The PDK used here is IHP SG13G2 with a modified .lib file: the timing, capacitance and power values were changed, while the .lef, .gds and wire RC files are unchanged. All results below are for the modified .lib, and differ from what the original PDK gives.

[config.mk]
export PLATFORM = ihp-sg13g2
export DESIGN_NAME = g2b_sync_decoder_flat
export DESIGN_NICKNAME = d
export VERILOG_FILES = /design/src/rtl/g2b_sync_decoder_if.sv /design/src/rtl/g2b_sync_decoder.sv /design/src/flat_wrapper.sv
export SDC_FILE = /design/constraint.sdc
export NUM_CORES = 1
export LEC_CHECK = 0
export BUFFER_PORTS_ARGS = -buffer_cell sg13g2_buf_2
export CAP_MARGIN = 20
export CORE_MARGIN = 20
export CORE_UTILIZATION = 30
export DETAILED_ROUTE_END_ITERATION = 7
export LIB_FILES = /design/modified/sg13g2_stdcell_typ_1p20V_25C.lib
export PLACE_DENSITY = 0.48
export SYNTH_ARGS = -nofsm -noshare
export SYNTH_HDL_FRONTEND = slang
export SYNTH_SLANG_ARGS = --single-unit
[constraint.sdc]
create_clock -name clk -period 1.07 [get_ports clk]
set_input_delay 0.0535 -clock clk [delete_from_list [all_inputs] [get_ports clk]]
set_output_delay 0.0535 -clock clk [all_outputs]
set_load 0.05 [all_outputs]
[src/rtl/g2b_sync_decoder_if.sv]
// rtl/g2b_sync_decoder_if.sv - Gray-input / binary-output bus for the Gray-to-binary sync decoder.
// Optional err_cnt signal present only when G2B_ERR_CNT_EN is defined.
interface g2b_sync_decoder_if #(
  parameter int WIDTH = 4
);
  logic [WIDTH-1:0] gray_in;
  logic             en;
  logic [WIDTH-1:0] binary_out;
  logic             bin_valid;
  logic             step_err;
`ifdef G2B_ERR_CNT_EN
  logic [7:0]       err_cnt;
`endif

  modport master (
    output gray_in,
    output en,
    input  binary_out,
    input  bin_valid,
    input  step_err
`ifdef G2B_ERR_CNT_EN
    ,
    input  err_cnt
`endif
  );

  modport slave (
    input  gray_in,
    input  en,
    output binary_out,
    output bin_valid,
    output step_err
`ifdef G2B_ERR_CNT_EN
    ,
    output err_cnt
`endif
  );
endinterface

[src/rtl/g2b_sync_decoder.sv]
// rtl/g2b_sync_decoder.sv - Synchronizes a Gray bus and converts it to registered binary with change/error strobes.
// Optional saturating step-error counter enabled by G2B_ERR_CNT_EN.
module g2b_sync_decoder #(
  parameter int WIDTH       = 4,
  parameter int SYNC_STAGES = 2
) (
  input  logic             clk,
  input  logic             rst,
  g2b_sync_decoder_if.slave bus
);
  localparam logic [WIDTH-1:0] ONE = WIDTH'(1);

  logic [WIDTH-1:0] sync_q [SYNC_STAGES];
  logic [WIDTH-1:0] gs;
  logic [WIDTH-1:0] bin_next;
  logic [WIDTH-1:0] diff;
  logic             multi_step;
  logic             update;

  logic [WIDTH-1:0] prev_gray;
  logic             primed;
  logic [WIDTH-1:0] binary_q;
  logic             bin_valid_q;
  logic             step_err_q;

  // Free-running chain: never gated by en so it always tracks the source.
  always_ff @(posedge clk or posedge rst) begin
    if (rst) begin
      for (int i = 0; i < SYNC_STAGES; i++) sync_q[i] <= '0;
    end else begin
      sync_q[0] <= bus.gray_in;
      for (int i = 1; i < SYNC_STAGES; i++) sync_q[i] <= sync_q[i-1];
    end
  end

  assign gs = sync_q[SYNC_STAGES-1];

  // Each binary bit is the parity of the Gray bits at and above it.
  always_comb begin
    bin_next = '0;
    for (int i = 0; i < WIDTH; i++) bin_next[i] = ^(gs >> i);
  end

  assign diff       = gs ^ prev_gray;
  assign multi_step = |(diff & (diff - ONE));
  assign update     = bus.en && (!primed || (gs != prev_gray));

  always_ff @(posedge clk or posedge rst) begin
    if (rst) begin
      prev_gray   <= '0;
      primed      <= 1'b0;
      binary_q    <= '0;
      bin_valid_q <= 1'b0;
      step_err_q  <= 1'b0;
    end else begin
      bin_valid_q <= 1'b0;
      step_err_q  <= 1'b0;
      if (update) begin
        binary_q    <= bin_next;
        prev_gray   <= gs;
        primed      <= 1'b1;
        bin_valid_q <= 1'b1;
        step_err_q  <= primed && multi_step;
      end
    end
  end

  assign bus.binary_out = binary_q;
  assign bus.bin_valid  = bin_valid_q;
  assign bus.step_err   = step_err_q;

`ifdef G2B_ERR_CNT_EN
  logic [7:0] err_cnt_q;

  always_ff @(posedge clk or posedge rst) begin
    if (rst) begin
      err_cnt_q <= 8'd0;
    end else if (update && primed && multi_step && (err_cnt_q != 8'hFF)) begin
      err_cnt_q <= err_cnt_q + 8'd1;
    end
  end

  assign bus.err_cnt = err_cnt_q;
`endif
endmodule

[src/flat_wrapper.sv]
// flat-port wrapper written by rule: the top's interface ports become plain ports
module g2b_sync_decoder_flat 
#(
  parameter int WIDTH       = 4,
  parameter int SYNC_STAGES = 2
)
  (clk, rst, bus_gray_in, bus_en, bus_binary_out, bus_bin_valid, bus_step_err);
  g2b_sync_decoder_if #(.WIDTH(WIDTH)) bus_i ();
  input  logic clk;
  input  logic rst;
  input wire logic [$bits(bus_i.gray_in)-1:0] bus_gray_in;
  input wire logic [$bits(bus_i.en)-1:0] bus_en;
  output wire logic [$bits(bus_i.binary_out)-1:0] bus_binary_out;
  output wire logic [$bits(bus_i.bin_valid)-1:0] bus_bin_valid;
  output wire logic [$bits(bus_i.step_err)-1:0] bus_step_err;
  assign bus_i.gray_in = bus_gray_in;
  assign bus_i.en = bus_en;
  assign bus_binary_out = bus_i.binary_out;
  assign bus_bin_valid = bus_i.bin_valid;
  assign bus_step_err = bus_i.step_err;
  g2b_sync_decoder #(.WIDTH(WIDTH), .SYNC_STAGES(SYNC_STAGES)) u_core (.clk(clk), .rst(rst), .bus(bus_i));
endmodule
[ihp-sg13g2_excerpts/config.mk]
# Some lines of ihp-sg13g2/config.mk
# The design's config.mk overrides what is set with ?=.
export DONT_USE_CELLS += \
sg13g2_lgcp_1 \
sg13g2_sighold \
sg13g2_slgcp_1 \
sg13g2_dfrbp_2
export IO_PLACER_V ?= Metal2
export IO_PLACER_H ?= Metal3
export MIN_ROUTING_LAYER    ?= Metal2
export MAX_ROUTING_LAYER    ?= Metal5
[ihp-sg13g2_excerpts/tech.lef]
# Some lines of ihp-sg13g2/lef/sg13g2_tech.lef
LAYER Metal2
  TYPE ROUTING ;
  DIRECTION VERTICAL ;
  PITCH 0.48 ;
  WIDTH 0.20 ;
END Metal2
LAYER Metal3
  TYPE ROUTING ;
  DIRECTION HORIZONTAL ;
  PITCH 0.42 ;
  WIDTH 0.20 ;
END Metal3
LAYER Metal4
  TYPE ROUTING ;
  DIRECTION VERTICAL ;
  PITCH 0.48 ;
  WIDTH 0.20 ;
END Metal4
LAYER Metal5
  TYPE ROUTING ;
  DIRECTION HORIZONTAL ;
  PITCH 0.42 ;
  WIDTH 0.20 ;
END Metal5
# Some lines of ihp-sg13g2/lef/sg13g2_stdcell.lef
SITE CoreSite
  CLASS CORE ;
  SIZE 0.48 BY 3.78 ;
END CoreSite
[ihp-sg13g2_excerpts/setRC.tcl]
# Some lines of ihp-sg13g2/setRC.tcl
# Resistance in kohm and capacitance in pF, per um of wire. Final timing uses extracted values instead.
set_layer_rc -layer Metal2 -resistance 2.53519E-03 -capacitance 1.69121E-04
set_layer_rc -layer Metal3 -resistance 1.54329E-03 -capacitance 1.82832E-04
set_layer_rc -layer Metal4 -resistance 6.31424E-04 -capacitance 1.66454E-04
set_layer_rc -layer Metal5 -resistance 6.84051E-04 -capacitance 8.57431E-05
set_wire_rc -signal -resistance 2.07259E-03 -capacitance 1.73072E-04
set_wire_rc -clock -resistance 2.48603E-03 -capacitance 1.44812E-04
[ihp-sg13g2_excerpts/modified/cells.lib]
/* Modified .lib (not the original IHP SG13G2 values) */
/* Excerpt of the modified library that the flow read. Cells: for some kinds of gate, the type with
   the most instances after synthesis of run 1. Some cells of the worst setup path after layout of
   run 1 are included. Some of that path's arcs have their delay table, with only the index points
   near the path's slews and loads. Of an arc's conditions, only those that set its delay on the
   path are kept. The other tables are samples, cut to their first index points. Everything else is
   left out. */
/* /design/modified/sg13g2_stdcell_typ_1p20V_25C.lib (modified) */
library (sg13g2_stdcell_typ_1p20V_25C) {
  delay_model : table_lookup;
  capacitive_load_unit (1,pf);
  leakage_power_unit : "1pW";
  time_unit : "1ns";
  voltage_unit : "1V";
  nom_voltage : 1.2;
  power_lut_template (POWER_7x7ds1) {
    variable_1 : input_transition_time;
    variable_2 : total_output_net_capacitance;
  }
  lu_table_template (TIMING_DELAY_7x7ds1) {
    variable_1 : input_net_transition;
    variable_2 : total_output_net_capacitance;
  }
  power_lut_template (passive_POWER_7x1ds1) {
    variable_1 : input_transition_time;
  }
  cell (sg13g2_a22oi_1) {
    area : 10.8486;
    cell_leakage_power : 140.254;
    pin (Y) {
      direction : "output";
      function : "!((A1*A2)+(B1*B2))";
      max_capacitance : 0.3;
      timing () {
        related_pin : "A1";
        timing_sense : negative_unate;
        timing_type : combinational;
        cell_rise (TIMING_DELAY_7x7ds1) {
          index_1 ("0.0186, 0.0966");
          index_2 ("0.001, 0.0234, 0.039");
          values ( \
            "0.0454233, 0.155862, 0.231622", \
            "0.0689035, 0.183839, 0.259913" \
          );
        }
      }
    }
    pin (A1) {
      direction : "input";
      capacitance : 0.00294843;
    }
    pin (A2) {
      direction : "input";
      capacitance : 0.00294091;
    }
    pin (B1) {
      direction : "input";
      capacitance : 0.00288598;
    }
    pin (B2) {
      direction : "input";
      capacitance : 0.00286462;
    }
  }
  cell (sg13g2_buf_1) {
    area : 7.2576;
    cell_leakage_power : 225.047;
    pin (X) {
      direction : "output";
      function : "A";
      max_capacitance : 0.3;
    }
    pin (A) {
      direction : "input";
      capacitance : 0.00296504;
    }
  }
  cell (sg13g2_buf_2) {
    area : 9.072;
    pin (X) {
      direction : "output";
      function : "A";
      max_capacitance : 0.6;
      timing () {
        related_pin : "A";
        timing_sense : positive_unate;
        timing_type : combinational;
        cell_rise (TIMING_DELAY_7x7ds1) {
          index_1 ("0.0186, 0.0966");
          index_2 ("0.001, 0.0468, 0.078");
          values ( \
            "0.0454153, 0.102224, 0.137673", \
            "0.0757418, 0.133426, 0.168836" \
          );
        }
      }
    }
    pin (A) {
      direction : "input";
      capacitance : 0.00343123;
    }
  }
  cell (sg13g2_dfrbpq_1) {
    area : 48.9888;
    cell_leakage_power : 581.988;
    pin (Q) {
      direction : "output";
      function : "IQ";
      max_capacitance : 0.3;
      timing () {
        related_pin : "CLK";
        timing_sense : non_unate;
        timing_type : rising_edge;
        cell_rise (TIMING_DELAY_7x7ds1) {
          index_1 ("0.0186, 0.0966, 0.174");
          index_2 ("0.001, 0.0234, 0.039");
          values ( \
            "0.104729, 0.148443, 0.177464", \
            "0.129902, 0.174, 0.2031", \
            "0.1471, 0.191118, 0.22021" \
          );
        }
      }
    }
    pin (CLK) {
      direction : "input";
      capacitance : 0.0025758;
      internal_power () {
        rise_power (passive_POWER_7x1ds1) {
          index_1 ("0.0186, 0.0966");
          values ( \
            "0.00673855, 0.0065029" \
          );
        }
      }
    }
    pin (D) {
      direction : "input";
      capacitance : 0.00132025;
    }
    pin (RESET_B) {
      direction : "input";
      capacitance : 0.00473059;
    }
    ff (IQ,IQN) {
      clear : "RESET_B'";
      clocked_on : "CLK";
      next_state : "D";
    }
  }
  cell (sg13g2_inv_1) {
    area : 5.4432;
    cell_leakage_power : 124.116;
    pin (Y) {
      direction : "output";
      function : "!(A)";
      max_capacitance : 0.3;
      timing () {
        related_pin : "A";
        timing_sense : negative_unate;
        timing_type : combinational;
        cell_rise (TIMING_DELAY_7x7ds1) {
          index_1 ("0.0186, 0.0966");
          index_2 ("0.001, 0.0234");
          values ( \
            "0.0148066, 0.0611258", \
            "0.02868, 0.0917129" \
          );
        }
      }
    }
    pin (A) {
      direction : "input";
      capacitance : 0.00306817;
    }
  }
  cell (sg13g2_mux2_1) {
    area : 18.144;
    cell_leakage_power : 335.021;
    pin (X) {
      direction : "output";
      function : "(!S*A0)+(S*A1)";
      max_capacitance : 0.3;
      timing () {
        related_pin : "S";
        timing_sense : negative_unate;
        timing_type : combinational;
        when : "(A0 * !A1)";
        cell_fall (TIMING_DELAY_7x7ds1) {
          index_1 ("0.0186, 0.0966");
          index_2 ("0.001, 0.0234");
          values ( \
            "0.158012, 0.23334", \
            "0.196071, 0.271317" \
          );
        }
      }
      internal_power () {
        related_pin : "S";
        rise_power (POWER_7x7ds1) {
          index_1 ("0.0186, 0.0966");
          index_2 ("0.001, 0.0234");
          values ( \
            "0.0103475, 0.0107814", \
            "0.0102434, 0.0106553" \
          );
        }
      }
    }
    pin (A0) {
      direction : "input";
      capacitance : 0.00361472;
    }
    pin (A1) {
      direction : "input";
      capacitance : 0.00374999;
    }
    pin (S) {
      direction : "input";
      capacitance : 0.0065654;
    }
  }
  cell (sg13g2_nand3_1) {
    area : 9.072;
    cell_leakage_power : 149.958;
    pin (Y) {
      direction : "output";
      function : "!(A*B*C)";
      max_capacitance : 0.3;
      timing () {
        related_pin : "C";
        timing_sense : negative_unate;
        timing_type : combinational;
        cell_fall (TIMING_DELAY_7x7ds1) {
          index_1 ("0.0966, 0.174, 0.3294");
          index_2 ("0.001, 0.0234, 0.039");
          values ( \
            "0.0804061, 0.21705, 0.307675", \
            "0.0968923, 0.242678, 0.334497", \
            "0.119552, 0.286566, 0.383675" \
          );
        }
      }
    }
    pin (A) {
      direction : "input";
      capacitance : 0.00406048;
    }
    pin (B) {
      direction : "input";
      capacitance : 0.00424338;
    }
    pin (C) {
      direction : "input";
      capacitance : 0.00420063;
    }
  }
  cell (sg13g2_nor3_1) {
    area : 9.072;
    cell_leakage_power : 116.003;
    pin (Y) {
      direction : "output";
      function : "!(A+B+C)";
      max_capacitance : 0.3;
      timing () {
        related_pin : "A";
        timing_sense : negative_unate;
        timing_type : combinational;
        cell_rise (TIMING_DELAY_7x7ds1) {
          index_1 ("0.0186, 0.0966");
          index_2 ("0.001, 0.0234, 0.039");
          values ( \
            "0.0537366, 0.192921, 0.288499", \
            "0.071638, 0.212089, 0.307966" \
          );
        }
      }
    }
    pin (A) {
      direction : "input";
      capacitance : 0.00412504;
    }
    pin (B) {
      direction : "input";
      capacitance : 0.0041405;
    }
    pin (C) {
      direction : "input";
      capacitance : 0.0039713;
    }
  }
  cell (sg13g2_o21ai_1) {
    area : 9.072;
    cell_leakage_power : 162.099;
    pin (Y) {
      direction : "output";
      function : "!((A1+A2)*B1)";
      max_capacitance : 0.3;
      timing () {
        related_pin : "A2";
        timing_sense : negative_unate;
        timing_type : combinational;
        cell_rise (TIMING_DELAY_7x7ds1) {
          index_1 ("0.0966, 0.174, 0.3294");
          index_2 ("0.001, 0.0234");
          values ( \
            "0.065923, 0.188994", \
            "0.0814065, 0.215096", \
            "0.103745, 0.263619" \
          );
        }
      }
    }
    pin (A1) {
      direction : "input";
      capacitance : 0.00448416;
    }
    pin (A2) {
      direction : "input";
      capacitance : 0.004443;
    }
    pin (B1) {
      direction : "input";
      capacitance : 0.00426881;
    }
  }
  cell (sg13g2_or2_1) {
    area : 9.072;
    cell_leakage_power : 135.576;
    pin (X) {
      direction : "output";
      function : "(A+B)";
      max_capacitance : 0.3;
      timing () {
        related_pin : "A";
        timing_sense : positive_unate;
        timing_type : combinational;
        cell_rise (TIMING_DELAY_7x7ds1) {
          index_1 ("0.0186, 0.0966");
          index_2 ("0.001, 0.0234");
          values ( \
            "0.0603124, 0.130905", \
            "0.100078, 0.17123" \
          );
        }
      }
    }
    pin (A) {
      direction : "input";
      capacitance : 0.00338219;
    }
    pin (B) {
      direction : "input";
      capacitance : 0.00314705;
    }
  }
  cell (sg13g2_xnor2_1) {
    area : 14.5152;
    pin (Y) {
      direction : "output";
      function : "!(A^B)";
      max_capacitance : 0.3;
      timing () {
        related_pin : "A";
        timing_sense : non_unate;
        timing_type : combinational;
        cell_rise (TIMING_DELAY_7x7ds1) {
          index_1 ("0.0186, 0.0966");
          index_2 ("0.001, 0.0234");
          values ( \
            "0.0533082, 0.182687", \
            "0.080299, 0.214211" \
          );
        }
      }
    }
    pin (A) {
      direction : "input";
      capacitance : 0.00573423;
    }
    pin (B) {
      direction : "input";
      capacitance : 0.00519008;
    }
  }
  cell (sg13g2_xor2_1) {
    area : 14.5152;
    cell_leakage_power : 308.644;
    pin (X) {
      direction : "output";
      function : "(A^B)";
      max_capacitance : 0.3;
      internal_power () {
        related_pin : "B";
        rise_power (POWER_7x7ds1) {
          index_1 ("0.0186, 0.0966");
          index_2 ("0.001, 0.0234, 0.039");
          values ( \
            "0.00630832, 0.00593661, 0.00574444", \
            "0.00568967, 0.00564039, 0.00551623" \
          );
        }
      }
    }
    pin (A) {
      direction : "input";
      capacitance : 0.00586018;
    }
    pin (B) {
      direction : "input";
      capacitance : 0.00523832;
    }
  }
}
(results with the modified .lib)
# The excerpt's cells in the synthesized netlist of run 1
[synth_cells_by_type] lib_cell="dfrbpq_1" count=18 total_area_um2=881.8
[synth_cells_by_type] lib_cell="mux2_1" count=6 total_area_um2=108.9
[synth_cells_by_type] lib_cell="xor2_1" count=4 total_area_um2=58.1
[synth_cells_by_type] lib_cell="inv_1" count=4 total_area_um2=21.8
[synth_cells_by_type] lib_cell="xnor2_1" count=3 total_area_um2=43.5
[synth_cells_by_type] lib_cell="o21ai_1" count=2 total_area_um2=18.1
[synth_cells_by_type] lib_cell="or2_1" count=2 total_area_um2=18.1
[synth_cells_by_type] lib_cell="a22oi_1" count=1 total_area_um2=10.8
[synth_cells_by_type] lib_cell="nand3_1" count=1 total_area_um2=9.1
[synth_cells_by_type] lib_cell="nor3_1" count=1 total_area_um2=9.1
[synth_cells_by_type] lib_cell="buf_1" count=1 total_area_um2=7.3
[synth_cells_by_type] lib_cell="other types (2)" count=2 total_area_um2=27.2
[synth_cells_by_type] lib_cell="total" count=45 total_area_um2=1213.8

# Slew, load and delay along the final worst setup path of run 1
# Extracted parasitics: loads include the wires, and delays are computed at the effective capacitance, not at the whole load.
[layout_launch] path_kind="reg-to-reg" launch_clk_at_ns=0.1502
[layout_path_arcs] lib_cell="dfrbpq_1" arc="CLK to Q" edge_in_out="rise to rise" input_wire_delay_ns=0.0000 in_slew_ns=0.0415 fanout=3 load_cap_pF=0.0173 cell_delay_ns=0.1440
[layout_path_arcs] lib_cell="xnor2_1" arc="A to Y" edge_in_out="rise to rise" input_wire_delay_ns=0.0001 in_slew_ns=0.0524 fanout=3 load_cap_pF=0.0200 cell_delay_ns=0.1760
[layout_path_arcs] lib_cell="nand3_1" arc="C to Y" edge_in_out="rise to fall" input_wire_delay_ns=0.0003 in_slew_ns=0.1853 fanout=2 load_cap_pF=0.0090 cell_delay_ns=0.1512
[layout_path_arcs] lib_cell="o21ai_1" arc="A2 to Y" edge_in_out="fall to rise" input_wire_delay_ns=0.0000 in_slew_ns=0.1038 fanout=1 load_cap_pF=0.0041 cell_delay_ns=0.0848
[layout_path_arcs] lib_cell="buf_2" arc="A to X" edge_in_out="rise to rise" input_wire_delay_ns=0.0000 in_slew_ns=0.0654 fanout=4 load_cap_pF=0.0259 cell_delay_ns=0.0948
[layout_path_arcs] lib_cell="mux2_1" arc="S to X" edge_in_out="rise to fall" input_wire_delay_ns=0.0001 in_slew_ns=0.0512 fanout=1 load_cap_pF=0.0019 cell_delay_ns=0.1768
[layout_capture] t_arrival_ns=0.9782 t_required_ns=1.1434 slack_ns=0.1652

(results with the modified .lib)
==> metrics.yaml, run 1 <==
run_status:
  status: "finished clean"
timing:
  fmax_ghz: 1.11
  finalSetupViolCount: 0
  drv_fanout: 0
  clock_skew_ns: 0.000528
  rsz0062_at_grt: "false"
  slew_headroom: 0.926
  setup_tns_ns: 0
  period_share: 0.846
  worst_pin_slew_ns: 0.185
  finalCriticalPeriod_ns: 0.905
  slew_violations: 0
  hold_viol: 0
setup_path:
  r2r_slack_ns: 0.17
  slowest_delay_ns: 0.18
  cpMaxStageDelayCell: "xnor2_1"
  ff2ff_path_depth: 5
  critPathCaptureType: "flop"
  timing_worst_setup_path_type: "reg -> reg"
  critPathArrivalTime_ns: 0.98
  worstPathMaxFanout: 4
  r2r_start: "u_core.gs[3]"
  startpoint_type: "flop"
  worst-path-buf-inv: 1
  crit_chain: "xnor2_1, nand3_1, o21ai_1, buf_2, mux2_1"
  critPathRequiredTime_ns: 1.14
  cp_top_family: "XOR/XNOR gates"
  timing.rr.end: "u_core.bus.binary_out[1]"
synth:
  synth_common_cells: "dfrbpq_1, mux2_1, inv_1, xor2_1, xnor2_1"
  synthFlopType: "dfrbpq_1"
  synth_top_area_cell: "dfrbpq_1"
  synth.avg_cell_area_sq_um: 27.0
  synth_simple_gate_area_frac: 0.0359
  synth-xor-area-share: 0.0837
  ys_seq_elements: 18
  synth_nets: 52
  syn_area_sq_um: 1210
  ys_warn_count: 1
  syn_inst: 45
  synth_top_area_frac: 0.726
  synth_comb_area_leader: "multiplexers"
  ys_seq_area_frac: 0.726
  synth_compound_area_frac: 0.0239
  synth_cell_types: 13
  yosysMostFrequentCell: "dfrbpq_1"
  yosys-mux-area-fraction: 0.106
  yosys-top-cells-area: "dfrbpq_1, mux2_1, xor2_1"
floorplan:
  start_util: 0.317
  nWellTaps: 0
  io_pins: 13
  die_area_sq_um: 10700
  die_h_um: 104
  rows: 16
  die_x_um: 104
  coreArea_sq_um: 3830
drt:
  first_pass_iters: 2
  routedWlPerCell_um: 21.2
  drc: 0
  routed_wl_mm: 1.48
  first_iter_violations: 13
  wl_metal3_um: 746
  viasPerCell: 5.34
  vias: 374
  ant_nets: 0
  wl_metal2_um: 737
  metal4_length_um: 0
pwr:
  p_total_mw: 1.05
  power_density_nw_per_um2: 720
  ir_drop_mv: 2.95
  leakage_nw: 264
layout:
  drive_gt1_frac: 0.271
  areaGrowthSynthToFinish_pct: 20.6
  nFillCells: 240
  nets: 77
  multiInputGateArea_sq_um: 303
  seqCellArea_sq_um: 882
  n_antenna_cell: 0
grt:
  grt_pass1_wl_mm: 2.44
  first_global_vias: 389
  grt_use_total: 0.0231
  grt_max_degree: 9
  grt_overflow: 0
  antenna_found_initial: 0
min_path:
  min_to: "u_core.bus.step_err"
  min_delay_path_depth: 3
  holdCritStartpoint: "bus_en"
  min_path_type: "in -> reg"
placement:
  place.gp.congestion: 0.488
  io_buffers: 12
cts:
  cts-root-buf: "buf_2"
  htreeDepth: 2
  clkSlewWorstSetupHoldPaths_ns: 0.04
  clkLatencyLatePin_ns: 0.15
  cts_tree: "done"
  numCtsBuffers: 5
  cts_max_path_buffers: 2
  clock_sinks: 18
run:
  maxCapViolations: 0
## stage by stage
stage / setup slack [ns] / area, sq um / hold WS, ns / util / cells
after floorplan: 0.181 / 1210 / 0.0751 / - / 45
after global placement: 0.113 / 1330 / 0.121 / 0.347 / 58
after detailed placement: 0.0927 / 1330 / 0.121 / 0.347 / 58
after CTS: 0.0830 / 1460 / 0.0694 / 0.380 / 69
after global routing: 0.0884 / 1460 / 0.0573 / 0.382 / 70
final: 0.165 / 1460 / 0.0730 / 0.382 / 70
## registers in the layout, indices dropped and copies added, names as in the netlist
| name | count |
|---|---|
| u_core.gs | 4 |
| u_core.prev_gray | 4 |
| u_core.sync_q | 4 |
| u_core.bus.binary_out | 3 |
| u_core.bus.bin_valid | 1 |
| u_core.bus.step_err | 1 |
| u_core.primed | 1 |
## worst max path at each step
stage                 start                  endpoint  slack, ns  cells past startpoint
2_1_floorplan  u_core.gs[3]  u_core.bus.binary_out[0]       0.18                      4
4_1_cts        u_core.gs[3]  u_core.bus.binary_out[1]       0.08                      4
3_5_place_dp   u_core.gs[3]  u_core.bus.binary_out[1]       0.09                      4
3_3_place_gp   u_core.gs[3]  u_core.bus.binary_out[0]       0.11                      4
6_report       u_core.gs[3]  u_core.bus.binary_out[1]       0.17                      5
5_1_grt        u_core.gs[3]  u_core.bus.binary_out[1]       0.09                      5
## cell families (layout without fill, tap and decap cells)
group	count (synthesis)	in the layout
XOR/XNOR	7	7
multiplexers	7	7
AO/OA/AOI/OAI	3	3
buffers and inverters	5	30
flip-flops	18	18
AND/OR/NAND/NOR	5	5
## metal layers
layer | up-vias | part of all wire | global-route usage
Metal2 | 162 | 0.50 | 0.0513
Metal1 | 212 | - | -
Metal4 | 0 | 0 | 0
Metal3 | 0 | 0.50 | 0.0422
Metal5 | - | 0 | 0
## placed cells by master, fill, tap and decap left out, drive strengths merged
master / Yosys / routed
a22oi: 1 / 1
dlygate4sd3: 0 / 4
or2: 2 / 2
mux2: 7 / 7
xnor2: 3 / 3
inv: 4 / 4
buf: 1 / 22
xor2: 4 / 4
nand2: 1 / 1
o21ai: 2 / 2
dfrbpq: 18 / 18
nand3: 1 / 1
nor3: 1 / 1
## timing repair
| item | 4_1_cts | 5_1_grt |
|---|---|---|
| setup endpoints to repair | 0 | 3 |
| hold buffers | 4 | 0 |
| setup buffers | 0 | 1 |
| gates resized for setup | 0 | 0 |
| hold endpoints to repair | 4 | 0 |
## report_power, final
part           switching [mW]  total [mW]  internal [mW]
logic                   0.117       0.197         0.0799
clock network           0.140       0.249          0.109
registers              0.0222       0.609          0.587
total                   0.279        1.05          0.776
## worst reg2reg max path, stage by stage (launching register included)
cell,delay [ns]
dfrbpq_1,0.14
xnor2_1,0.18
nand3_1,0.15
o21ai_1,0.08
buf_2,0.09
mux2_1,0.18
## cell type report
type                            count  share of cell area
Sequential cell                    18               0.602
Multi-Input combinational cell     22               0.207
Timing Repair Buffer               19               0.135
Clock buffer                        7              0.0409
Inverter                            4              0.0149
(Power assumes the default switching activity.)
==> run 2: changes to the inputs <==
PLACE_DENSITY = 0.5   (was 0.48)
clock period = 0.8 ns   (was 1.07 ns; I/O delays follow)
(results with the modified .lib)
==> run 2 against run 1 <==
The flow now finishes with violations (setup timing); worst setup slack worse by 0.19 ns; clock power is 34% higher; clock skew grew 0.0041 ns; critical path depth stayed put; critical path type unchanged.
==> metrics.yaml, run 2 (synthesis results as in run 1) <==
setup_path:
  timing_worst_setup_path_type: "reg -> reg"
  cpMaxStageDelayCell: "xor2_1"
  startpoint_type: "flop"
  worst-path-buf-inv: 1  # unchanged
  critPathArrivalTime_ns: 0.90  # -0.08 ns
  critPathRequiredTime_ns: 0.87  # -0.27 ns
  cp_top_family: "XOR/XNOR gates"
  slowest_delay_ns: 0.16  # -0.02 ns
  crit_chain: "buf_1, xor2_1, xor2_1, xor2_1, mux2_1"
  worstPathMaxFanout: 3  # -1
  crit_top_cell: "xor2_1"
  critPathCaptureType: "flop"
pwr:
  p_total_mw: 1.44  # +37%
  p_seq_frac: 0.564  # -0.013
  ir_drop_mv: 3.81  # +29%
  sw_frac_of_total: 0.266  # +0.00160
  leakage_nw: 251  # -4.9%
  combPwrFrac: 0.205  # +0.019
  p_sw_mw: 0.384  # +38%
  power_density_nw_per_um2: 922  # +28%
  p_int_mw: 1.06  # +37%
  clock_power_share: 0.230  # -0.006
run:
  maxCapViolations: 0  # unchanged
floorplan:
  die_x_um: 104  # unchanged
  start_util: 0.317  # unchanged
  rows: 16  # unchanged
  io_pins: 13  # unchanged
  die_area_sq_um: 10700  # unchanged
  coreArea_sq_um: 3830  # unchanged
  die_h_um: 104  # unchanged
  nWellTaps: 0  # unchanged
drt:
  ant_nets: 0  # unchanged
  first_pass_iters: 3  # +1
  routedWlPerCell_um: 19.7  # -6.8%
  routed_wl_mm: 1.64  # +11%
  first_iter_violations: 20  # +7
  viasPerCell: 4.84  # -9.3%
  drc: 0  # unchanged
  vias: 402  # +7.5%
timing:
  finalCriticalPeriod_ns: 0.826  # -0.0791 ns
  fmax_ghz: 1.21  # +9.6%
  hold_viol: 0  # unchanged
  period_share: 1.03  # +0.187
  setup_tns_ns: -0.0728  # -0.0728 ns
  fin_ws_ns: -0.0257  # -0.191 ns
  worst_hold_slack_ns: 0.0548  # -0.0182 ns
  slew_violations: 0  # unchanged
  drv_fanout: 0  # unchanged
  finalSetupViolCount: 3  # +3
  slew_headroom: 0.934  # +0.00742
  rsz0062_at_grt: "true"
  worst_pin_slew_ns: 0.167  # -0.0186 ns
  clock_skew_ns: 0.00458  # +0.00405 ns
cts:
  cts-root-buf: "buf_2"
  clock_sinks: 18  # unchanged
  cts_max_path_buffers: 2  # unchanged
  numCtsBuffers: 5  # unchanged
  clkLatencyLatePin_ns: 0.15  # about the same
  cts_tree: "done"
  htreeDepth: 2  # unchanged
  clkSlewWorstSetupHoldPaths_ns: 0.04  # about the same
layout:
  fin_cells: 83  # +19%
  final_cell_mix: "buf_2, buf_1, dfrbpq_1, mux2_1"
  final_common_cell: "buf_2"
  drive_gt1_frac: 0.277  # +0.00568
  areaGrowthSynthToFinish_pct: 29.0
  n_antenna_cell: 0  # unchanged
  nets: 90  # +17%
grt:
  grt_overflow: 0  # unchanged
  grt_use_total: 0.0254  # +0.00225
  grt_max_degree: 9  # unchanged
  first_global_vias: 449  # +15%
  antenna_found_initial: 0  # unchanged
  grt_pass1_wl_mm: 2.73  # +12%
run_status:
  status: "finished, violations left"
  violations: "setup timing"
placement:
  preCtsSetupSlack_ns: -0.0247  # -0.117 ns
  hpwl_mm: 1.18
  dp_cells: 65  # +12%
  io_buffers: 12  # unchanged
  place.gp.congestion: 0.488  # about the same
min_path:
  min_path_type: "in -> reg"
-- run 2: tightest hold or removal path, cell delays in order --
cell and delay, ns:
buf_2 0.09, inv_1 0.03, nor3_1 0.02
-- run 2: what timing repair did --
| item | 4_1_cts | 5_1_grt |
|---|---|---|
| hold buffers | 4 | 0 |
| gates resized for setup | 1 | 0 |
| endpoints found under the hold margin | 4 | 0 |
| pin swaps | 2 | 7 |
| setup buffers | 9 | 3 |
| setup endpoints to repair | 3 | 4 |
-- run 2: area by class of cell --
class / count / area, sq um
clock buffers: 7 / 59.9
inverters: 4 / 21.8
fillers: 239 / 2270
repair buffers: 32 / 292
flip-flops and latches: 18 / 889
multi-input cells: 22 / 303
-- run 2: power by group through the flow --
stage          sequential [mW]  combinational (mW)  clock, mW
6_report                 0.815               0.296      0.333
5_1_grt                  0.821               0.320      0.377
3_5_place_dp             0.826               0.270          0
4_1_cts                  0.817               0.306      0.347
3_3_place_gp             0.825               0.270          0
2_1_floorplan            0.897               0.108          0
-- run 2: final timing paths --
kind                                  startpoint                  endpoint  slack [ns]  depth (start not counted)
worst max-delay path                u_core.gs[3]  u_core.bus.binary_out[0]       -0.03                          5
worst min-delay path                      bus_en       u_core.bus.step_err        0.05                          3
worst max register to register      u_core.gs[3]  u_core.bus.binary_out[0]       -0.03                          5
worst min register to register  u_core.sync_q[4]              u_core.gs[0]        0.13                          0
max in group asynchronous                    rst  u_core.bus.binary_out[2]        0.51                          3
min in group asynchronous                    rst          u_core.sync_q[5]        0.08                          2
-- run 2: metal layers --
metal   routed length, um  global-route usage  up-vias
Metal4                 32                   0        0
Metal5                  0                   0        -
Metal3                767              0.0429        6
Metal1                  -                   -      236
Metal2                839              0.0609      160
-- run 2: per-stage QoR --
stage	area, sq um	util
2_1_floorplan	1220	-
3_3_place_gp	1390	0.362
3_5_place_dp	1390	0.362
4_1_cts	1580	0.412
5_1_grt	1570	0.409
6_report	1570	0.409
==> run 3: changes to the inputs <==
ABC_AREA = 1   (was not set)
HOLD_SLACK_MARGIN = 0.08   (was not set)
PLACE_DENSITY = 0.49   (was 0.5)
(results with the modified .lib)
==> run 3 against run 2 <==
The flow now finishes without violations; combinational power decreased by 9.8%; cell count increased by 28%; via count is 33% higher; die area rose by 8.8%; non-clock buffer count down 8; synthesized cell count rose by 69%; highest routed layer unchanged; global-route usage up 0.29 points; critical endpoint is now u_core.prev_gray[3]; area after synthesis increased by 14%; clock power rose by 4%; design area increased by 8.2%.
==> metrics.yaml, run 3 <==
placement:
  place.gp.congestion: 0.488  # about the same
  io_buffers: 12  # unchanged
  hpwl_mm: 1.46  # +23%
  preCtsSetupSlack_ns: 0.0422  # +0.0670 ns
  placed_area_sq_um: 1520  # +9.1%
timing:
  finalCriticalPeriod_ns: 0.720  # -0.105 ns
  worst_hold_slack_ns: 0.122  # +0.0669 ns
  slew_headroom: 0.947  # +0.0135
  rsz0062_at_grt: "false"
  clock_skew_ns: 0.00167  # -0.00291 ns
  fin_ws_ns: 0.0795  # +0.105 ns
  finalSetupViolCount: 0  # -3
  drv_fanout: 0  # unchanged
  fmax_ghz: 1.39  # +15%
  hold_viol: 0  # unchanged
  worst_pin_slew_ns: 0.133  # -0.0338 ns
  period_share: 0.901  # -0.132
  slew_violations: 0  # unchanged
  setup_tns_ns: 0  # +0.0728 ns
layout:
  final_common_cell: "nor2_1"
  areaGrowthSynthToFinish_pct: 21.9
  drive_gt1_frac: 0.349  # +0.0719
  fin_area_sq_um: 1690  # +8.2%
  n_antenna_cell: 0  # unchanged
  final_cell_mix: "nor2_1, buf_2, dfrbpq_1, nor2_2, buf_1"
  nets: 113  # +26%
pwr:
  p_int_mw: 1.02  # -4.1%
  leakage_nw: 290  # +16%
  p_seq_frac: 0.567  # +0.003
  clock_power_share: 0.244  # +0.014
  power_density_nw_per_um2: 834  # -9.6%
  sw_frac_of_total: 0.281  # +0.0148
  p_sw_mw: 0.397  # +3.3%
  p_total_mw: 1.41  # -2.1%
  combPwrFrac: 0.189  # -0.016
  ir_drop_mv: 3.11  # -18%
setup_path:
  crit_chain: "inv_2, nor2_2, nor2_2, nor3_2, a21oi_2, buf_4, inv_4, nor2_2, nor2_1"
  timing_worst_setup_path_type: "reg -> reg"
  r2r_start: "u_core.gs[0]"
  slowest_delay_ns: 0.16  # about the same
  cp_top_family: "simple AND/OR/NAND/NOR gates"
  worstPathMaxFanout: 7  # +4
  critPathCaptureType: "flop"
  worst-path-buf-inv: 3  # +2
  critPathRequiredTime_ns: 0.88  # about the same
  critPathArrivalTime_ns: 0.80  # -0.10 ns
  startpoint_type: "flop"
  crit_top_cell: "nor2_2"
  critPathLaunch: "u_core.gs[0]"
  cpMaxStageDelayCell: "dfrbpq_1"
floorplan:
  nWellTaps: 0  # unchanged
  io_pins: 13  # unchanged
  rows: 17  # +1
  coreArea_sq_um: 4350  # +13%
  start_util: 0.320  # +0.00280
  die_area_sq_um: 11700  # +8.8%
  die_h_um: 108  # +4.3%
  die_x_um: 108  # +4.3%
cts:
  cts_tree: "done"
  clkLatencyLatePin_ns: 0.16  # about the same
  clkSlewWorstSetupHoldPaths_ns: 0.04  # about the same
  htreeDepth: 2  # unchanged
  cts-root-buf: "buf_2"
  clock_sinks: 18  # unchanged
  cts_max_path_buffers: 2  # unchanged
  numCtsBuffers: 5  # unchanged
synth:
  synth_top_area_frac: 0.634  # -0.0920
  yosysMostFrequentCell: "nor2_1"
  yosys-mux-area-fraction: 0.0131  # -0.0931
  synth.avg_cell_area_sq_um: 18.3  # -32%
  synth_common_cells: "nor2_1, dfrbpq_1, nor2_2"
  synth_compound_area_frac: 0.0170  # -0.00691
  ys_seq_elements: 18  # unchanged
  ys_seq_area_frac: 0.634  # -0.0920
  synth_top_area_cell: "dfrbpq_1"
  syn_area_sq_um: 1390  # +14%
  synth_simple_gate_area_frac: 0.277  # +0.241
  ys_warn_count: 1  # unchanged
  synth_comb_area_leader: "simple AND/OR/NAND/NOR gates"
  synthFlopType: "dfrbpq_1"
  synth-xor-area-share: 0.0104  # -0.0733
  synth_nets: 83  # +60%
  synth_cell_types: 15  # +2
  yosys-top-cells-area: "dfrbpq_1, nor2_1, nor2_2"
  syn_inst: 76  # +69%
drt:
  drc: 0  # unchanged
  routedWlPerCell_um: 19.0  # -3.5%
  vias: 535  # +33%
  viasPerCell: 5.05  # +4.2%
  wl_metal3_um: 887  # +16%
  first_pass_iters: 4  # +1
  routed_wl_mm: 2.02  # +23%
  wl_metal2_mm: 1.11  # +33%
  metal4_length_um: 17  # -47%
  first_iter_violations: 32  # +60%
  ant_nets: 0  # unchanged
grt:
  use_metal4: 0  # unchanged
  top_usage_layer: "Metal2"
  grt_pass1_wl_mm: 3.36  # +23%
  grt_use_total: 0.0283  # +0.00289
  metal3_usage: 0.0426  # -0.000314
  antenna_found_initial: 0  # unchanged
  grtUsagemetal2: 0.0749  # +0.0139
  grt_max_degree: 9  # unchanged
  first_global_vias: 540  # +20%
  grt_overflow: 0  # unchanged
min_path:
  min_path_type: "in -> async"
run_status:
  status: "finished clean"
run:
  maxCapViolations: 0  # unchanged
==> run 3: cell count changes in the layout (fill, tap and decap cells not counted), moves of 5 or more <==
cell	delta
nor2_1	+27
buf_1	-10
nor2_2	+9
mux2_1	-5
==> run 3: path summary, 6_finish.rpt <==
check	to	slack, ns	cells past startpoint
min reg2reg	u_core.gs[2]	0.13	0
min in group clk	u_core.gs[2]	0.13	0
max	u_core.prev_gray[3]	0.08	9
max reg2reg	u_core.prev_gray[3]	0.08	9
max in group asynchronous	u_core.gs[2]	0.52	3
min	u_core.sync_q[4]	0.12	2
==> run 3: power by group through the flow <==
stage	Combinational, mW	Sequential (mW)	Clock (mW)
2_1_floorplan	0.136	0.853	0
6_report	0.267	0.801	0.345
3_5_place_dp	0.248	0.809	0
4_1_cts	0.263	0.801	0.364
3_3_place_gp	0.247	0.808	0
5_1_grt	0.293	0.807	0.399
==> run 3: per-layer routing <==
layer | up-vias | share of wire
Metal3 | 2 | 0.44
Metal2 | 230 | 0.55
Metal1 | 303 | -
Metal5 | - | 0
Metal4 | 0 | 0.0084
==> run 3: worst reg2reg max path, stage delays in order, from the launching register on <==
cell and delay, ns:
dfrbpq_1 0.16, inv_2 0.04, nor2_2 0.04, nor2_2 0.03
nor3_2 0.09, a21oi_2 0.10, buf_4 0.08, inv_4 0.05
nor2_2 0.02, nor2_1 0.04
==> run 3: cell families after synthesis <==
logic type,after synthesis
AO/OA/AOI/OAI,2
flip-flops,18
buffers and inverters,10
AND/OR/NAND/NOR,44
multiplexers,1
XOR/XNOR,1
==> run 3: area by class of cell <==
cell class | count | area, sq um
Clock buffer | 7 | 59.9
Fill cell | 281 | 2650
Inverter | 9 | 59.9
Multi-Input combinational cell | 48 | 441
Sequential cell | 18 | 884
Timing Repair Buffer | 24 | 250
==> run 3: timing repair <==
action,CTS,global route
hold buffers,5,0
setup buffers,0,4
resized for setup,0,1
endpoints found under the setup margin,0,4
endpoints found under the hold margin,6,0
==> run 3: stage by stage <==
stage,instances,util
after floorplan,76,-
after global placement,90,0.348
after detailed placement,90,0.348
after CTS,102,0.381
after global routing,106,0.390
final,106,0.390
